===== src/rtl/button_reset_conditioner_if.sv =====
// Button/reset conditioner signal bundle.
// The conditioner side uses the master modport: it samples the raw button and
// drives the conditioned reset, event pulses and debounced level.
interface button_reset_conditioner_if;
   logic BTN_N;      // raw pushbutton, active low, asynchronous to the clock
   logic RST_OUT_N;  // stretched active-low reset for downstream blocks
   logic PRESS;      // one-cycle pulse on an accepted press
   logic RELEASE;    // one-cycle pulse on an accepted release
   logic DOWN;       // debounced level, 1 = pressed

   modport master (
      input  BTN_N,
      output RST_OUT_N,
      output PRESS,
      output RELEASE,
      output DOWN
   );

   modport slave (
      output BTN_N,
      input  RST_OUT_N,
      input  PRESS,
      input  RELEASE,
      input  DOWN
   );
endinterface


===== src/rtl/button_reset_conditioner.sv =====
// Pushbutton conditioner: synchronises and debounces the raw active-low button,
// emits press/release pulses and a debounced level, and stretches an active-low
// reset both after RESET release and after every accepted press.
module button_reset_conditioner #(
   parameter int unsigned CLKFREQ         = 32'd25000000,
   parameter int unsigned DEBOUNCE_CYCLES = 32'd250000,
   parameter int unsigned STRETCH_CYCLES  = 32'd2500000
) (
   input  logic                         CLK,
   input  logic                         RESET,
   button_reset_conditioner_if.master   bus
);

   // Both counters compare against their terminal value, one less than the count.
   localparam logic [31:0] DEB_LAST = 32'(DEBOUNCE_CYCLES - 32'd1);
   localparam logic [31:0] STR_LAST = 32'(STRETCH_CYCLES - 32'd1);

   // Zero-length windows would make the counters wrap; refuse them at elaboration.
   if ((DEBOUNCE_CYCLES == 32'd0) || (STRETCH_CYCLES == 32'd0) || (CLKFREQ == 32'd0)) begin : g_param_check
      $error("button_reset_conditioner: CLKFREQ, DEBOUNCE_CYCLES and STRETCH_CYCLES must be >= 1");
   end

   typedef enum logic [1:0] {
      S_UP      = 2'd0,
      S_DN_WAIT = 2'd1,
      S_DOWN    = 2'd2,
      S_UP_WAIT = 2'd3
   } state_t;

   logic        sync1_q, sync2_q;
   state_t      state_q, state_d;
   logic [31:0] deb_cnt_q, deb_cnt_d;
   logic [31:0] str_cnt_q, str_cnt_d;
   logic        rst_out_q, rst_out_d;
   logic        press_q, press_d;
   logic        release_q, release_d;
   logic        down_q, down_d;

   // Two-flop synchroniser; idles at 1 (button not pressed).
   always_ff @(posedge CLK or negedge RESET) begin
      if (!RESET) begin
         sync1_q <= 1'b1;
         sync2_q <= 1'b1;
      end else begin
         sync1_q <= bus.BTN_N;
         sync2_q <= sync1_q;
      end
   end

   // Debounce FSM: a change is accepted only after the synchronised level holds
   // for the whole window; any return to the old level abandons it silently.
   always_comb begin
      state_d   = state_q;
      deb_cnt_d = deb_cnt_q;
      press_d   = 1'b0;
      release_d = 1'b0;
      down_d    = down_q;
      case (state_q)
         S_UP: begin
            if (!sync2_q) begin
               state_d   = S_DN_WAIT;
               deb_cnt_d = 32'd0;
            end else begin
               state_d   = S_UP;
            end
         end
         S_DN_WAIT: begin
            if (sync2_q) begin
               state_d   = S_UP;
            end else if (deb_cnt_q == DEB_LAST) begin
               state_d   = S_DOWN;
               press_d   = 1'b1;
               down_d    = 1'b1;
            end else begin
               deb_cnt_d = deb_cnt_q + 32'd1;
            end
         end
         S_DOWN: begin
            if (sync2_q) begin
               state_d   = S_UP_WAIT;
               deb_cnt_d = 32'd0;
            end else begin
               state_d   = S_DOWN;
            end
         end
         S_UP_WAIT: begin
            if (!sync2_q) begin
               state_d   = S_DOWN;
            end else if (deb_cnt_q == DEB_LAST) begin
               state_d   = S_UP;
               release_d = 1'b1;
               down_d    = 1'b0;
            end else begin
               deb_cnt_d = deb_cnt_q + 32'd1;
            end
         end
         default: begin
            state_d   = S_UP;
            deb_cnt_d = 32'd0;
            down_d    = 1'b0;
         end
      endcase
   end

   // Reset stretcher: an accepted press (re)starts the low window from zero,
   // otherwise the counter runs while the output is low and releases it at the end.
   // Coming out of RESET the output is already low with the counter at zero, so
   // the power-on window has the same length as a press window.
   always_comb begin
      rst_out_d = rst_out_q;
      str_cnt_d = str_cnt_q;
      if (press_d) begin
         rst_out_d = 1'b0;
         str_cnt_d = 32'd0;
      end else if (!rst_out_q) begin
         if (str_cnt_q == STR_LAST) begin
            rst_out_d = 1'b1;
            str_cnt_d = 32'd0;
         end else begin
            rst_out_d = 1'b0;
            str_cnt_d = str_cnt_q + 32'd1;
         end
      end else begin
         rst_out_d = 1'b1;
         str_cnt_d = str_cnt_q;
      end
   end

   // State, counters and registered outputs; RESET clears everything at once.
   always_ff @(posedge CLK or negedge RESET) begin
      if (!RESET) begin
         state_q   <= S_UP;
         deb_cnt_q <= 32'd0;
         str_cnt_q <= 32'd0;
         rst_out_q <= 1'b0;
         press_q   <= 1'b0;
         release_q <= 1'b0;
         down_q    <= 1'b0;
      end else begin
         state_q   <= state_d;
         deb_cnt_q <= deb_cnt_d;
         str_cnt_q <= str_cnt_d;
         rst_out_q <= rst_out_d;
         press_q   <= press_d;
         release_q <= release_d;
         down_q    <= down_d;
      end
   end

   assign bus.RST_OUT_N = rst_out_q;
   assign bus.PRESS     = press_q;
   assign bus.RELEASE   = release_q;
   assign bus.DOWN      = down_q;

endmodule


===== src/flat_wrapper.sv =====
// flat-port wrapper written by rule: the top's interface ports become plain ports
module button_reset_conditioner_flat 
#(
   parameter int unsigned CLKFREQ         = 32'd25000000,
   parameter int unsigned DEBOUNCE_CYCLES = 32'd250000,
   parameter int unsigned STRETCH_CYCLES  = 32'd2500000
)
  (CLK, RESET, bus_BTN_N, bus_RST_OUT_N, bus_PRESS, bus_RELEASE, bus_DOWN);
  button_reset_conditioner_if bus_i ();
  input  logic CLK;
  input  logic RESET;
  input wire logic [$bits(bus_i.BTN_N)-1:0] bus_BTN_N;
  output wire logic [$bits(bus_i.RST_OUT_N)-1:0] bus_RST_OUT_N;
  output wire logic [$bits(bus_i.PRESS)-1:0] bus_PRESS;
  output wire logic [$bits(bus_i.RELEASE)-1:0] bus_RELEASE;
  output wire logic [$bits(bus_i.DOWN)-1:0] bus_DOWN;
  assign bus_i.BTN_N = bus_BTN_N;
  assign bus_RST_OUT_N = bus_i.RST_OUT_N;
  assign bus_PRESS = bus_i.PRESS;
  assign bus_RELEASE = bus_i.RELEASE;
  assign bus_DOWN = bus_i.DOWN;
  button_reset_conditioner #(.CLKFREQ(CLKFREQ), .DEBOUNCE_CYCLES(DEBOUNCE_CYCLES), .STRETCH_CYCLES(STRETCH_CYCLES)) u_core (.CLK(CLK), .RESET(RESET), .bus(bus_i));
endmodule

===== config.mk =====
export PLATFORM = ihp-sg13g2
export DESIGN_NAME = button_reset_conditioner_flat
export DESIGN_NICKNAME = d
export VERILOG_FILES = /design/src/rtl/button_reset_conditioner_if.sv /design/src/rtl/button_reset_conditioner.sv /design/src/flat_wrapper.sv
export SDC_FILE = /design/constraint.sdc
export NUM_CORES = 1
export LEC_CHECK = 0
export BUFFER_PORTS_ARGS = -buffer_cell sg13g2_buf_2
export CORE_MARGIN = 18
export CORE_UTILIZATION = 62
export DETAILED_ROUTE_END_ITERATION = 7
export GPL_TIMING_DRIVEN = 0
export PLACE_DENSITY = 0.86
export REMOVE_ABC_BUFFERS = 1
export SLEW_MARGIN = 20
export SYNTH_ARGS = -nofsm -noshare
export SYNTH_HDL_FRONTEND = slang
export SYNTH_SLANG_ARGS = --single-unit

===== constraint.sdc =====
create_clock -name CLK -period 1.6 [get_ports CLK]
set_input_delay 0.16 -clock CLK [delete_from_list [all_inputs] [get_ports CLK]]
set_output_delay 0.16 -clock CLK [all_outputs]
set_load 0.01 [all_outputs]

==> results of run 1 <==
-- per-stage QoR --
stage | setup slack [ns] | total power [W] | util, %
6_report | 0.02535 | 0.003869 | 73.34
5_1_grt | -0.05371 | 0.003965 | 73.34
4_1_cts | 0.008446 | 0.003850 | 70.47
3_5_place_dp | -0.7278 | 0.002587 | 63.37
3_3_place_gp | -1.350 | 0.002568 | 60.26
2_1_floorplan | -0.5402 | 0.002529 | -
-- flip-flops by register name, indices dropped and copies added (netlist names) --
name                  flops
u_core.deb_cnt_q         32
u_core.bus.PRESS          1
u_core.state_q            2
u_core.bus.RST_OUT_N      1
u_core.bus.DOWN           1
u_core.sync1_q            1
u_core.str_cnt_q         32
u_core.sync2_q            1
u_core.bus.RELEASE        1
-- Yosys cell counts (all sizes together) --
master,instances,area [sq um]
nor4,17,228.6
a221oi,5,72.58
mux2,1,18.14
inv,30,163.3
or3,8,101.6
and3,11,139.7
nand4,36,391.9
xor2,16,232.2
a21oi,22,199.6
dfrbpq,72,3527
and2,13,117.9
xnor2,6,87.09
nand2b,4,36.29
or4,9,130.6
and4,12,174.2
nor3,22,206.8
nand3,46,417.3
nor2,48,348.4
nand3b,5,63.50
a22oi,11,119.3
nand2,18,130.6
nor2b,2,18.14
o21ai,31,281.2
a21o,5,63.50
buf,39,420.9
-- logic make-up after synthesis --
group,after synthesis
and+or+nand+nor,251
xor gates and xnor gates,22
buffers and inverters,69
AOI/OAI and AO/OA,74
DFF,72
muxes,1
-- layout by cell type (no fill, tap or decap), drive strengths merged, types with 2 or more instances in the layout --
cell	synthesis	layout
nor2b	2	2
nand2b	4	4
and2	13	13
a21oi	22	22
nand2	18	18
buf	39	122
and3	11	11
xor2	16	16
nand3b	5	5
nor4	17	17
inv	30	38
or4	9	9
and4	12	12
nor2	48	48
or3	8	8
a22oi	11	11
nand4	36	36
o21ai	31	31
dfrbpq	72	72
nand3	46	46
nor3	22	22
a21o	5	5
a221oi	5	5
xnor2	6	6
-- repair_timing --
| item | in CTS | in global routing |
|---|---|---|
| setup buffers | 32 | 27 |
| endpoints found under the hold margin | 1 | 0 |
| endpoints found under the setup margin | 54 | 53 |
| resized for setup | 49 | 31 |
| hold buffers | 1 | 0 |
| pin swaps | 10 | 13 |
-- worst max-delay path, cell delays in order (launching register included) --
cell and delay [ns]:
dfrbpq_1 0.27, xnor2_1 0.11, buf_2 0.12, buf_4 0.12, buf_2 0.13, nor2_2 0.13
buf_8 0.12, buf_4 0.11, and4_1 0.17, nand2_1 0.08, a22oi_1 0.09
-- per-layer routing --
layer | up-vias | track usage, % | wire, microns
Metal1 | 2004 | - | -
Metal2 | 2044 | 27.00 | 8683
Metal3 | 319 | 12.76 | 6143
Metal4 | 8 | 1.886 | 2144
Metal5 | - | 0 | 27
-- power groups by stage --
stage / Clock (W) / Combinational, W / Sequential, W
floorplan: 0 / 0.0000431 / 0.00249
global placement: 0 / 0.0000772 / 0.00249
detailed placement: 0 / 0.0000985 / 0.00249
CTS: 0.00128 / 0.000103 / 0.00246
global route: 0.00138 / 0.000121 / 0.00246
finish: 0.00129 / 0.000111 / 0.00246
-- layout make-up --
| cell class | count | area [sq um] | area share (%) |
|---|---|---|---|
| multi-input combinational | 348 | 3663 | 41.10 |
| sequential | 72 | 3542 | 39.73 |
| timing repair buffer | 106 | 1110 | 12.46 |
| clock buffer | 17 | 391.9 | 4.396 |
| inverter | 30 | 163.3 | 1.832 |
| clock inverter | 8 | 43.55 | 0.4885 |
-- worst paths after layout --
kind                                               start                               end  slack, ns  depth (start not counted)
min in group asynchronous                          RESET  u_core.str_cnt_q[22]$_DFFE_PN0P_       0.31                          3
max                        u_core.state_q[1]$_DFFE_PN0P_  u_core.deb_cnt_q[31]$_DFFE_PN0P_       0.03                         10
min reg2reg                     u_core.sync1_q$_DFF_PN1_          u_core.sync2_q$_DFF_PN1_       0.19                          0
max reg2reg                u_core.state_q[1]$_DFFE_PN0P_  u_core.deb_cnt_q[31]$_DFFE_PN0P_       0.03                         10
max in group asynchronous                          RESET   u_core.str_cnt_q[4]$_DFFE_PN0P_       0.72                          5
min                             u_core.sync1_q$_DFF_PN1_          u_core.sync2_q$_DFF_PN1_       0.19                          0
==> results.cfg, run 1 <==
[floorplanning]
taps = 0
die-height_microns = 147.4
dieArea_sq_um = 21720
core_sq_um = 12150
rows = 29
io_pins = 7
die_width_microns = 147.4
start_util_pct = 63.28

[power_and_ir_drop]
pwr-share-seq_pct = 63.7
irDropWorstVdd_mv = 5.153
power_density_nw_per_um2 = 434.0
swShare_pct = 15.94
p_comb_share_pct = 2.9
intPower_w = 0.003252
p_leak_nw = 268.5
clockPowerShare_pct = 33.4
switching_power_w = 0.0006168

[clock_tree]
cts_sinks = 72
cts_buffers = 17
tritoncts = done
clk_pin_slew_ns = 0.04
clk_latency_ns = 0.34
cts_root_buffer = buf_4
cts_buffer_depth = 2
h-tree-depth = 4

[grt]
grt_pass1_wl_microns = 24560
grt.total_usage_pct = 9.898
antenna_found_initial = 0
grt_max_degree = 17
grt_pass1_vias = 3895
overflow = 0

[cells_and_area]
drive_gt1_share_pct = 14.63
final_cells = 581
antennaDiodeCount = 0
syn_to_final_growth_pct = 15.90
final_area_sq_um = 8914
final_nets = 578
fillers = 489

[yosys]
synth-xor-area-share_pct = 4.152
ys_ff_latch = 72
synth.mux.area_fraction_pct = 0.2359
avgSynthCellArea_sq_um = 15.73
synth-compound-area-share_pct = 9.573
netlist_area_sq_um = 7691
syn_inst = 489
synth_cell_type_count = 30
synth_comb_area_leader = simple AND/OR/NAND/NOR gates
ys_warn_count = 1
ys_seq_area_share_pct = 45.86
synth-simple-area-share_pct = 32.58

[sta]
worst_slew_pin_slew_ns = 0.3563
hold_violations = 0
setup-tns-final_ns = 0
max_freq_ghz = 0.6351
drv_slew = 0
finalCriticalPeriod_ns = 1.575
final-setup-viol-count = 0
hold-worst-slack_ns = 0.1937
skew_ns = 0.006041
drv_fanout = 1
relSlewSlack_pct = 85.79
fin_crit_sh_pct = 98.42

[worst_setup_path]
start_kind = flip-flop
crit_type = flip-flop to flip-flop
endpoint_kind = flip-flop
required_ns = 1.81
worst_ep_arrival_time_ns = 1.78
critPathMaxFanout = 8

[routing]
drc = 0
vias = 4375
drtPass1Iterations = 5
routedWlPerCell_microns = 29.25
wirelength_microns = 17000
viasPerCell = 7.530
drt_iter0_drc = 644
ant_nets = 0

[placement]
placed_area_sq_um = 7702
gp_congestion = 0.4452
place_inst = 508
dp_hpwl_microns = 10220
port_buffers = 6

[worst_hold_path]
holdCritPathClass = flip-flop to flip-flop

[run_status]
violations = max-fanout violations
status = finished, violations left

[run]
maxCapViolCount = 0
Power figures use the tool's default switching activity.
==> run 2, diff against run 1 <==
--- a/config.mk
+++ b/config.mk
@@ -6,12 +6,12 @@
 export NUM_CORES = 1
 export LEC_CHECK = 0
 export BUFFER_PORTS_ARGS = -buffer_cell sg13g2_buf_2
+export CORE_ASPECT_RATIO = 1.25
 export CORE_MARGIN = 18
 export CORE_UTILIZATION = 62
 export DETAILED_ROUTE_END_ITERATION = 7
 export GPL_TIMING_DRIVEN = 0
 export PLACE_DENSITY = 0.86
-export REMOVE_ABC_BUFFERS = 1
 export SLEW_MARGIN = 20
 export SYNTH_ARGS = -nofsm -noshare
 export SYNTH_HDL_FRONTEND = slang
==> run 2 against run 1 <==
Cell count grew 0.52%; critical path depth is 1 lower; clock skew decreased by 0.0016 ns; global-route usage is 0.30 points higher; via count increased by 0.87%; the flow still finishes with violations (max-fanout violations); utilization down 0.30 points; flip-flop and latch count did not move; power fell by 0.75%; largest cell class unchanged; worst setup slack better by 0.0095 ns.
==> results.cfg, run 2 (synthesis gave the netlist of run 1 again) <==
[run_status]
status = finished, violations left
violations = max-fanout violations

[clock_tree]
cts_buffer_depth = 2
cts_sinks = 72
clk_pin_slew_ns = 0.03
tritoncts = done
clk_latency_ns = 0.33
cts_root_buffer = buf_4
cts_buffers = 17
h-tree-depth = 4

[floorplanning]
start_util_pct = 63.99
core_sq_um = 12020
rows = 32
dieArea_sq_um = 21770
die_width_microns = 135.6
taps = 0
io_pins = 7
die-height_microns = 160.5

[worst_setup_path]
worst_path_largest_cell_delay_ns = 0.19
required_ns = 1.80
cp_slowest_cell = dfrbpq_1
critical_path.endpoint = u_core.deb_cnt_q[22]$_DFFE_PN0P_
cp_top_family = buffers and inverters
crit_start = u_core.state_q[0]$_DFFE_PN0P_
critPathMaxFanout = 8
cp_common_cell = buf_2
cp_num_buf_inv = 6
endpoint_kind = flip-flop
path_depth = 9
reg2reg_from = u_core.state_q[0]$_DFFE_PN0P_
reg2reg_depth = 9
worst_r2r_endpoint = u_core.deb_cnt_q[22]$_DFFE_PN0P_
crit_type = flip-flop to flip-flop
ff2ff_setup_slack_ns = 0.03
path_cells = buf_1 > buf_2 > inv_1 > buf_2 > nor2_2 > buf_1 > buf_2 > nand4_1 > a22oi_1
start_kind = flip-flop
worst_ep_arrival_time_ns = 1.77

[sta]
final-setup-viol-count = 0
drv_fanout = 1
skew_ns = 0.004464
drv_slew = 0
fin_crit_sh_pct = 97.82
hold_violations = 0
worst_slack_ns = 0.03482
worst_slew_pin_slew_ns = 0.3297
finalCriticalPeriod_ns = 1.565
max_freq_ghz = 0.6389
relSlewSlack_pct = 86.85
hold-worst-slack_ns = 0.1891
setup-tns-final_ns = 0

[grt]
grt-busiest-layer = Metal2
gr-usage-metal3_pct = 13.05
antenna_found_initial = 0
metal4_usage_pct = 1.211
grt_max_degree = 17
grt_pass1_wl_microns = 25230
grt.total_usage_pct = 10.20
overflow = 0
grt_pass1_vias = 4016
use_metal2_pct = 28.16

[cells_and_area]
syn_to_final_growth_pct = 14.13
layout_common_cells = buf_1 (70), dfrbpq_1 (70), nor2_1 (46), nand3_1 (46), inv_1 (38)
final_area_sq_um = 8778
final_nets = 581
reg_top3 = u_core.deb_cnt_q (32), u_core.str_cnt_q (32), u_core.state_q (2)
fillers = 512
antennaDiodeCount = 0
drive_gt1_share_pct = 11.99

[routing]
drtPass1Iterations = 5
wirelength_microns = 16120
vias = 4413
routedLengthmetal2_microns = 8099
ant_nets = 0
metal4_length_microns = 2240
routed-wl-metal3_microns = 5768
drc = 0
viasPerCell = 7.557
routedWlPerCell_microns = 27.60
drt_iter0_drc = 449

[power_and_ir_drop]
power_density_nw_per_um2 = 437.4
p_leak_nw = 260.1
irDropWorstVdd_mv = 2.576
total_power_w = 0.003840

[yosys]
synth_nets = 492

[placement]
gp_congestion = 0.4503
placed_area_sq_um = 8007
place_ws_ns = -0.2102
port_buffers = 6
dp_hpwl_microns = 11350

[worst_hold_path]
holdCritPathClass = input pin to asynchronous set/reset pin

[run]
maxCapViolCount = 0
==> run 2: routing by layer <==
metal | vias to the layer above | part of all wire [%]
Metal1 | 2006 | -
Metal4 | 4 | 14
Metal3 | 369 | 36
Metal2 | 2034 | 50
Metal5 | - | 0.081
==> run 2: worst min-delay path by stage <==
stage / from / endpoint / depth (start not counted)
6_report: RESET / u_core.deb_cnt_q[30]$_DFFE_PN0P_ / 2
5_1_grt: RESET / u_core.deb_cnt_q[30]$_DFFE_PN0P_ / 2
4_1_cts: RESET / u_core.deb_cnt_q[30]$_DFFE_PN0P_ / 2
3_5_place_dp: u_core.sync1_q$_DFF_PN1_ / u_core.sync2_q$_DFF_PN1_ / 0
3_3_place_gp: u_core.sync1_q$_DFF_PN1_ / u_core.sync2_q$_DFF_PN1_ / 0
2_1_floorplan: u_core.sync1_q$_DFF_PN1_ / u_core.sync2_q$_DFF_PN1_ / 0
==> run 2: worst reg2reg max path, stage delays in order (launching register included) <==
cell and delay [ns]:
dfrbpq_1 0.19, buf_1 0.12, buf_2 0.16, inv_1 0.09
buf_2 0.15, nor2_2 0.14, buf_1 0.14, buf_2 0.16
nand4_1 0.15, a22oi_1 0.12
==> run 2: power breakdown <==
part / switching [W] / internal, W
clock: 0.000495 / 0.000768
sequential: 0.0000151 / 0.00245
combinational: 0.0000801 / 0.0000332
==> run 2: area by class of cell <==
class | instances | area (sq um) | share of cell area (%)
plain buffers | 37 | 399.2 | 4.547
clock buffers | 17 | 391.9 | 4.465
clock inverters | 8 | 43.55 | 0.4961
inverters | 30 | 163.3 | 1.860
multi-input cells | 348 | 3636 | 41.42
flip-flops and latches | 72 | 3531 | 40.22
repair buffers | 72 | 613.3 | 6.986
==> run 2: through the flow <==
step	util (%)	std cells
floorplan	-	489
global placement	64.45	495
detailed placement	66.62	531
CTS	71.17	563
global route	73.04	584
finish	73.04	584
==> run 2: what timing repair did <==
action / 4_1_cts / 5_1_grt
hold buffers: 1 / 0
setup endpoints to repair: 55 / 55
setup buffers: 6 / 23
gates resized for setup: 11 / 20
hold endpoints to repair: 1 / 0
pin swaps: 3 / 8
==> run 3, diff against run 2 <==
--- a/config.mk
+++ b/config.mk
@@ -10,7 +10,6 @@
 export CORE_MARGIN = 18
 export CORE_UTILIZATION = 62
 export DETAILED_ROUTE_END_ITERATION = 7
-export GPL_TIMING_DRIVEN = 0
 export PLACE_DENSITY = 0.86
 export SLEW_MARGIN = 20
 export SYNTH_ARGS = -nofsm -noshare
==> run 3 against run 2 <==
The flow still finishes with violations (max-fanout violations); hold slack lost 0.12 ns; worst setup slack improved by 0.077 ns; cell count is 7.2% lower; via count decreased by 11%; die area did not move; global-route usage is 1.2 points lower; combinational power shrank 13%; register-to-register slack gained 0.08 ns; utilization fell by 4.4 points; sequential power barely moved; critical path type unchanged; largest cell class unchanged; largest power group unchanged.
==> results.cfg, run 3 (synthesis gave the netlist of run 1 again) <==
[power_and_ir_drop]
swShare_pct = 15.18
power_density_nw_per_um2 = 463.6
clockPowerShare_pct = 33.0
switching_power_w = 0.0005809
p_comb_share_pct = 2.6
irDropWorstVdd_mv = 3.543
pwr-share-seq_pct = 64.4
p_leak_nw = 283.0
intPower_w = 0.003245

[floorplanning]
die_width_microns = 135.6
start_util_pct = 63.99
core_sq_um = 12020
dieArea_sq_um = 21770
taps = 0
io_pins = 7
die-height_microns = 160.5
rows = 32

[grt]
grt_max_degree = 17
grt_pass1_wl_microns = 22700
antenna_found_initial = 0
grt.total_usage_pct = 9.036
grt_pass1_vias = 3667
overflow = 0

[run_status]
status = finished, violations left
violations = max-fanout violations

[worst_setup_path]
worst_r2r_endpoint = u_core.str_cnt_q[0]$_DFFE_PN0P_
required_ns = 1.81
reg2reg_depth = 6
worst_ep_arrival_time_ns = 1.69
critPathMaxFanout = 8
start_kind = flip-flop
crit_type = flip-flop to flip-flop
ff2ff_setup_slack_ns = 0.11
endpoint_kind = flip-flop
reg2reg_from = u_core.deb_cnt_q[10]$_DFFE_PN0P_

[clock_tree]
cts_root_buffer = buf_4
clk_pin_slew_ns = 0.03
h-tree-depth = 4
tritoncts = done
cts_buffers = 17
clk_latency_ns = 0.33
cts_buffer_depth = 2
cts_sinks = 72

[placement]
dp_hpwl_microns = 10170
gp_congestion = 0.4499
port_buffers = 6

[sta]
rsz0062_at_grt = no
finalCriticalPeriod_ns = 1.489
relSlewSlack_pct = 85.38
fin_crit_sh_pct = 93.04
final-setup-viol-count = 0
worst_slew_pin_slew_ns = 0.3666
drv_slew = 0
skew_ns = 0.005704
max_freq_ghz = 0.6718
setup-tns-final_ns = 0
hold_violations = 0
drv_fanout = 1

[cells_and_area]
layout_common_cells = dfrbpq_1 (72), buf_1 (55), nor2_1 (48), nand3_1 (46), inv_1 (38)
multi_input_area_sq_um = 3591
final_common_cell = dfrbpq_1
final_util_pct = 68.66
syn_to_final_growth_pct = 7.289
fillers = 549
final_nets = 539
drive_gt1_share_pct = 6.273
antennaDiodeCount = 0
reg_top3 = u_core.deb_cnt_q (32), u_core.str_cnt_q (32), u_core.state_q (2)
register_area_sq_um = 3527

[routing]
drt_iter0_drc = 414
drc = 0
wirelength_microns = 13700
ant_nets = 0
vias = 3919
viasPerCell = 7.231
drtPass1Iterations = 4
routedWlPerCell_microns = 25.27

[yosys]
synth_nets = 492

[run]
maxCapViolCount = 0

[worst_hold_path]
holdCritPathClass = input pin to asynchronous set/reset pin
run 3: changes by cell type in the layout (fill, tap and decap cells not counted), moves of 2 or more:
cell	delta
nor2_2	-2
buf_1	-15
nor4_1	+3
dfrbpq_2	-2
dfrbpq_1	+2
buf_4	-4
nor2_1	+2
nor4_2	-3
buf_8	-7
buf_2	-16
run 3: routing by layer:
| layer | up-vias | share of wire (%) | wire length [microns] | global-route usage [%] |
|---|---|---|---|---|
| Metal5 | - | 0.27 | 37 | 0 |
| Metal4 | 6 | 8.5 | 1169 | 0.5219 |
| Metal3 | 230 | 37 | 5066 | 11.96 |
| Metal2 | 1761 | 54 | 7421 | 24.99 |
| Metal1 | 1922 | - | - | - |
run 3: what timing repair did:
item,CTS,global route
setup endpoints to repair,0,10
hold buffers,1,0
gates resized for setup,0,2
endpoints found under the hold margin,1,0
setup buffers,0,1
run 3: layout make-up:
cell class                 count  share of cell area (%)
multi-input combinational    348                   43.51
inverter                      30                   1.979
sequential                    72                   42.74
clock inverter                 8                  0.5277
clock buffer                  17                   4.749
timing repair buffer          67                   6.486
run 3: per-stage QoR:
| stage | cell area [sq um] | hold WS, ns | instances | worst slack [ns] | power (W) |
|---|---|---|---|---|---|
| final | 8252 | 0.06562 | 542 | 0.1114 | 0.003826 |
| after global routing | 8252 | 0.04410 | 542 | 0.001254 | 0.003928 |
| after CTS | 8225 | 0.05814 | 541 | 0.08324 | 0.003843 |
| after detailed placement | 7773 | 0.1922 | 515 | 0.1010 | 0.002584 |
| after global placement | 7773 | 0.1893 | 515 | 0.1721 | 0.002578 |
| after floorplan | 7691 | 0.1836 | 489 | 0.1924 | 0.002533 |
run 3: power groups by stage:
stage	logic [W]	registers [W]	clock network [W]
final	0.0000981	0.00246	0.00126
after detailed placement	0.0000956	0.00249	0
after global routing	0.000109	0.00246	0.00136
after floorplan	0.0000478	0.00248	0
after CTS	0.0000975	0.00246	0.00128
after global placement	0.0000913	0.00249	0
run 3: worst max-delay path, cell delays in order, from the launching register on:
cell and delay, ns:
dfrbpq_1 0.23, nor4_1 0.16, nand4_1 0.27, nor4_2 0.24
and2_1 0.20, buf_1 0.18, nor3_1 0.08
run 3: how the worst max path moves through the flow:
stage                                          start                                to
detailed placement   u_core.deb_cnt_q[1]$_DFFE_PN0P_  u_core.deb_cnt_q[22]$_DFFE_PN0P_
global placement     u_core.deb_cnt_q[9]$_DFFE_PN0P_   u_core.str_cnt_q[8]$_DFFE_PN0P_
floorplan           u_core.deb_cnt_q[12]$_DFFE_PN0P_    u_core.bus.RST_OUT_N$_DFF_PN0_
CTS                  u_core.deb_cnt_q[1]$_DFFE_PN0P_  u_core.deb_cnt_q[22]$_DFFE_PN0P_
finish              u_core.deb_cnt_q[10]$_DFFE_PN0P_   u_core.str_cnt_q[0]$_DFFE_PN0P_
global route        u_core.deb_cnt_q[26]$_DFFE_PN0P_   u_core.str_cnt_q[2]$_DFFE_PN0P_
